[src/rtl/mips_exec_controller.sv]
// Run-control sequencer for the 5-stage MIPS core: owns the global stall,
// sequences RUN/STEP/STOP/CLEAR commands, drains on HALT and counts executed cycles.
module mips_exec_controller #(
  parameter int          CNT_W        = 32,
  parameter int          DRAIN_CYCLES = 4,
  parameter logic [31:0] HALT_WORD    = 32'hFFFFFFFF
) (
  input  logic             clk,
  input  logic             rst,
  input  logic             i_cmd_valid,
  input  logic [1:0]       i_cmd,
  output logic             o_cmd_ready,
  input  logic [31:0]      i_id_instruction,
  output logic             o_stall,
  output logic             o_running,
  output logic             o_halted,
  output logic             o_step_done,
  output logic [CNT_W-1:0] o_cycle_count
);

  typedef enum logic [2:0] {
    ST_IDLE   = 3'd0,
    ST_RUN    = 3'd1,
    ST_STEP   = 3'd2,
    ST_DRAIN  = 3'd3,
    ST_HALTED = 3'd4
  } state_t;

  localparam logic [1:0] CMD_CLEAR = 2'b00;
  localparam logic [1:0] CMD_RUN   = 2'b01;
  localparam logic [1:0] CMD_STEP  = 2'b10;
  localparam logic [1:0] CMD_STOP  = 2'b11;
  localparam logic [3:0] DRAIN_LOAD = 4'(DRAIN_CYCLES - 1);

  state_t           state_r, state_next_s;
  logic [3:0]       drain_cnt_r, drain_cnt_next_s;
  logic             step_done_r, step_done_next_s;
  logic [CNT_W-1:0] cycle_cnt_r;
  logic             cmd_acc_s, halt_seen_s, clear_s;

  // Outputs are pure decodes of registered state, so no input reaches an output.
  assign o_stall       = (state_r == ST_IDLE) || (state_r == ST_HALTED);
  assign o_cmd_ready   = (state_r == ST_IDLE) || (state_r == ST_RUN) || (state_r == ST_HALTED);
  assign o_running     = (state_r == ST_RUN) || (state_r == ST_STEP) || (state_r == ST_DRAIN);
  assign o_halted      = (state_r == ST_HALTED);
  assign o_step_done   = step_done_r;
  assign o_cycle_count = cycle_cnt_r;

  assign cmd_acc_s   = i_cmd_valid && o_cmd_ready;
  assign halt_seen_s = (i_id_instruction == HALT_WORD);

  // Next-state decode; HALT in ID outranks a coincident STOP.
  always_comb begin
    state_next_s     = state_r;
    drain_cnt_next_s = drain_cnt_r;
    step_done_next_s = 1'b0;
    clear_s          = 1'b0;
    case (state_r)
      ST_IDLE: begin
        if (cmd_acc_s) begin
          case (i_cmd)
            CMD_RUN:   state_next_s = ST_RUN;
            CMD_STEP:  state_next_s = ST_STEP;
            CMD_CLEAR: clear_s      = 1'b1;
            default:   state_next_s = ST_IDLE;
          endcase
        end else begin
          state_next_s = ST_IDLE;
        end
      end
      ST_RUN: begin
        if (halt_seen_s) begin
          state_next_s     = ST_DRAIN;
          drain_cnt_next_s = DRAIN_LOAD;
        end else if (cmd_acc_s && (i_cmd == CMD_STOP)) begin
          state_next_s = ST_IDLE;
        end else begin
          state_next_s = ST_RUN;
        end
      end
      ST_STEP: begin
        if (halt_seen_s) begin
          state_next_s     = ST_DRAIN;
          drain_cnt_next_s = DRAIN_LOAD;
        end else begin
          state_next_s     = ST_IDLE;
          step_done_next_s = 1'b1;
        end
      end
      ST_DRAIN: begin
        if (drain_cnt_r == 4'd0) begin
          state_next_s = ST_HALTED;
        end else begin
          drain_cnt_next_s = drain_cnt_r - 4'd1;
        end
      end
      ST_HALTED: begin
        if (cmd_acc_s && (i_cmd == CMD_CLEAR)) begin
          state_next_s = ST_IDLE;
          clear_s      = 1'b1;
        end else begin
          state_next_s = ST_HALTED;
        end
      end
      default: begin
        state_next_s     = ST_IDLE;
        drain_cnt_next_s = 4'd0;
      end
    endcase
  end

  // State, drain counter and step-done pulse registers.
  always_ff @(posedge clk or negedge rst) begin
    if (!rst) begin
      state_r     <= ST_IDLE;
      drain_cnt_r <= 4'd0;
      step_done_r <= 1'b0;
    end else begin
      state_r     <= state_next_s;
      drain_cnt_r <= drain_cnt_next_s;
      step_done_r <= step_done_next_s;
    end
  end

  // Saturating executed-cycle counter; CLEAR wins over increment.
  always_ff @(posedge clk or negedge rst) begin
    if (!rst) begin
      cycle_cnt_r <= '0;
    end else if (clear_s) begin
      cycle_cnt_r <= '0;
    end else if (!o_stall && (cycle_cnt_r != {CNT_W{1'b1}})) begin
      cycle_cnt_r <= cycle_cnt_r + {{(CNT_W-1){1'b0}}, 1'b1};
    end else begin
      cycle_cnt_r <= cycle_cnt_r;
    end
  end

endmodule

[config.mk]
export PLATFORM = asap7
export DESIGN_NAME = mips_exec_controller
export DESIGN_NICKNAME = d
export VERILOG_FILES = /design/src/rtl/mips_exec_controller.sv
export SDC_FILE = /design/constraint.sdc
export NUM_CORES = 1
export LEC_CHECK = 0
export BUFFER_PORTS_ARGS = -buffer_cell BUFx3_ASAP7_75t_R
export CORE_MARGIN = 1
export CORE_UTILIZATION = 36
export CORNER = BC
export CTS_CLUSTER_DIAMETER = 20
export DETAILED_ROUTE_END_ITERATION = 12
export PLACE_DENSITY = 0.59
export RECOVER_POWER = 100
export SYNTH_ARGS = -nofsm -noshare
export SYNTH_HDL_FRONTEND = slang
export SYNTH_SLANG_ARGS = --single-unit
[constraint.sdc]
# times in ps, capacitances in fF
create_clock -name clk -period 208 [get_ports clk]
set_input_delay 31.2 -clock clk [delete_from_list [all_inputs] [get_ports clk]]
set_output_delay 31.2 -clock clk [all_outputs]
set_load 3 [all_outputs]
==> summary.md <==
| Metric | Value |
|---|---|
| CP Cell Sequence | `OR4x2 -> OR4x2 -> OA31x2 -> BUFx3 -> AO32x1 -> AND2x4` |
| TritonRoute pass-1 iters | `3` |
| Final Hold Vio Count | `0` |
| Worst Hold Class | `in2reg` |
| DP Wirelength | `760 µm` |
| Adder-cell area share of the yosys netlist | `0%` |
| Row count | `37` |
| Number of global-route vias before repair | `3413` |
| CTS tree | `built` |
| Syn Area/Cell | `0.132 µm²` |
| Post-Layout Cell Count | `532` |
| P&R area growth vs syn | `39.1%` |
| CP top delay family | `simple AND/OR/NAND/NOR gates` |
| Setup repair after global routing missed its margin | `true` |
| DR vias/cell | `6.36` |
| Pre-CTS setup slack | `-4.94 ps` |
| Pwr Total | `1.03 mW` |
| Synth top area share | `39.6%` |
| Seq/Total Area, Yosys | `39.6%` |
| Post-synthesis xor/xnor area fraction | `0.419%` |
| First-pass GRT wire length | `1530 µm` |
| Tcrit/Tclk final | `104%` |
| N_diodes | `0` |
| Endpoints failing setup | `17` |
| Detailed-route via count | `3386` |
| GP Congestion | `0.528` |
| Filler instances | `636` |
| IO Count | `74` |
| Clock Latency Late Sink | `40 ps` |
| Power Dens Cells | `19200 mW/mm²` |
| Largest family of logic cells by synthesized area | `simple AND/OR/NAND/NOR gates` |
| CTS sink cnt | `40` |
| Total Wirelength | `950 µm` |
| Total GRT Usage | `7.67%` |
| Critical path required time | `246 ps` |
| Async S/R FF share, synth | `100%` |
| Synth Flop Type | `DFFASRHQNx1` |
| DR top layer | `M5` |
| Dpl cells | `520` |
| Setup Crit Path Kind | `reg2reg` |
| Root Buffer | `BUFx2` |
| Failing checks | `setup timing` |
| Arr. time, crit path | `253 ps` |
| Core area | `102 µm²` |
| TNS Setup | `-62.2 ps` |
| Net total in the final layout | `495` |
| Simple-gate portion of the synthesized area | `33.0%` |
| Synth area leaders | `DFFASRHQNx1, INVx1, AND3x1, OR4x1, AO21x1` |
| Routed WL per cell | `1.79 µm` |
| Num CTS Buffers | `5` |
| Die area | `152 µm²` |
| Post-route DRC | `0` |
| Initial DRC count | `70` |
| Routed M3 length | `450 µm` |
| Routed Antenna Nets | `0` |
| Slowest Stage Delay on Critical Path | `48 ps` |
| Worst setup margin | `-7.34 ps` |
| Clock skew | `4.60 ps` |
| Worst-path maximum fanout | `7` |
| Min Clock Period, post-route | `215 ps` |
| Slowest cell on crit path | `DFFASRHQNx1` |
| Leading area contributor after synthesis | `DFFASRHQNx1` |
| Number of max-cap violations | `0` |
| Outcome | `finished, violations left` |
| Die Height | `12.3 µm` |
| VDD IR max | `0.00533 V` |
| Mapped Area | `38.3 µm²` |
| Rel. slew slack | `52.6%` |
| Crit path buffers/inverters | `1` |
| Initial Util | `37.4%` |
| Global route total overflow | `0` |
| Slew @ Worst Pin | `152 ps` |
| Pin count of the biggest net entering global routing | `41` |
| H-tree depth | `2` |
| M4 WL post-DR | `70 µm` |
| Routed M2 length | `373 µm` |
| FF+latch count, synth | `40` |
| PortBufs | `73` |
| Synthesis Warnings | `1` |
| Compound-cell area share of the yosys netlist | `18.2%` |
| Pins over their slew limit | `0` |
| Worst-path clk slew | `28 ps` |
| Max Fclk | `4640 MHz` |
| Number of library cell types mapped by synthesis | `37` |
| Maximum buffer depth of the clock tree | `2` |
| Die width | `12.3 µm` |
| Setup crit end kind | `flip-flop` |
| Lkg Pwr | `32.3 nW` |
| Crit path launch type | `flip-flop` |
| Layout cell share with drive strength beyond 1 | `43.7%` |
| CP dominant cell by count | `OR4x2` |
| Syn Inst Count | `291` |
## layer usage
layer  global-route usage, %  vias up
M6                         0        0
M3                      15.1      183
M4                      2.17       58
M5                      2.82        0
M2                      17.5     1821
M1                         -     1324
M7                         0        -
## cells in the final DEF (no fill, tap or decap), types with 5 or more instances in the layout
cell / netlist / routed
BUFx3: 1 / 91
INVx1: 48 / 48
BUFx2: 7 / 43
DFFASRHQNx1: 40 / 40
TIEHIx1: 1 / 40
AND3x1: 20 / 20
AO21x1: 17 / 17
OR4x1: 17 / 16
NOR2x1: 14 / 14
OA21x2: 13 / 13
NAND2x1: 13 / 11
OR3x1: 12 / 11
AND2x2: 9 / 9
AND4x1: 9 / 9
OR2x2: 8 / 8
OR4x2: 7 / 8
AOI21x1: 8 / 8
AND5x1: 6 / 6
OA211x2: 5 / 5
## repair_timing
action | 4_1_cts | 5_1_grt
setup buffers | 1 | 3
resized for setup | 1 | 2
hold endpoints to repair | 0 | 3
hold buffers | 0 | 1
endpoints found under the setup margin | 16 | 26
pin swaps | 6 | 4
## stage by stage
stage          util [%]  hold slack [ps]  cell area, µm²
6_report           52.0             17.8            53.3
5_1_grt            52.0             17.2            53.3
4_1_cts            52.1            0.421            53.4
3_5_place_dp       51.3             40.0            52.6
3_3_place_gp       51.3             40.3            52.6
2_1_floorplan         -             14.3            40.3
## final cells by class
cell class | instances | area, µm² | share of cell area [%]
Multi-Input combinational cell | 189 | 20.0 | 37.6
Tap cell | 74 | 2.16 | 4.05
Tie cell | 40 | 1.75 | 3.28
Sequential cell | 40 | 15.2 | 28.4
Clock buffer | 7 | 0.714 | 1.34
Inverter | 49 | 2.16 | 4.05
Timing Repair Buffer | 133 | 11.3 | 21.2
## flip-flops by register name, indices dropped and copies added (netlist names)
register / flops
state_r: 3
o_step_done: 1
drain_cnt_r: 4
o_cycle_count: 32
## cell usage after synthesis (all sizes together) (2+ instances only)
cell type	number
AO21	17
OA21	13
INV	49
OR4	24
OR5	3
AND5	6
DFFASRHQN	40
AOI221	2
OR2	8
OA31	2
AND4	11
AND3	20
OA22	3
BUF	12
AND2	11
AO32	4
NOR2	14
OR3	13
OA211	5
OAI21	2
NAND2	13
AOI21	8
NOR3	4
## path summary, 6_finish.rpt
kind	depth (start not counted)	slack (ps)	endpoint	from
setup / recovery	6	-7	o_cycle_count[18]	o_cycle_count[14]
hold / removal	4	18	state_r[0]	i_cmd[1]
setup reg to reg	6	-7	o_cycle_count[18]	o_cycle_count[14]
hold reg to reg	1	41	drain_cnt_r[3]	drain_cnt_r[3]
max in group asynchronous	2	150	o_cycle_count[19]	rst
min in group asynchronous	2	18	o_cycle_count[7]	rst
## report_power, final
group / internal (mW) / total [mW] / switching [mW]
Clock: 0.0758 / 0.168 / 0.0927
Combinational: 0.277 / 0.576 / 0.298
Sequential: 0.249 / 0.282 / 0.0329
## worst reg2reg max path: cells and delay by family (launching register included)
kind | cells | stage delay, ps
AOI/OAI and AO/OA | 2 | 51
DFF | 1 | 48
and+or+nand+nor | 3 | 92
buffers and inverters | 1 | 23
## cells by family after synthesis
| logic type | after synthesis |
|---|---|
| buffers and inverters | 61 |
| other | 1 |
| XOR/XNOR | 1 |
| AO/OA/AOI/OAI | 60 |
| AND/OR/NAND/NOR | 128 |
| flip-flops | 40 |
No activity file was read; power rests on OpenSTA's default activity.
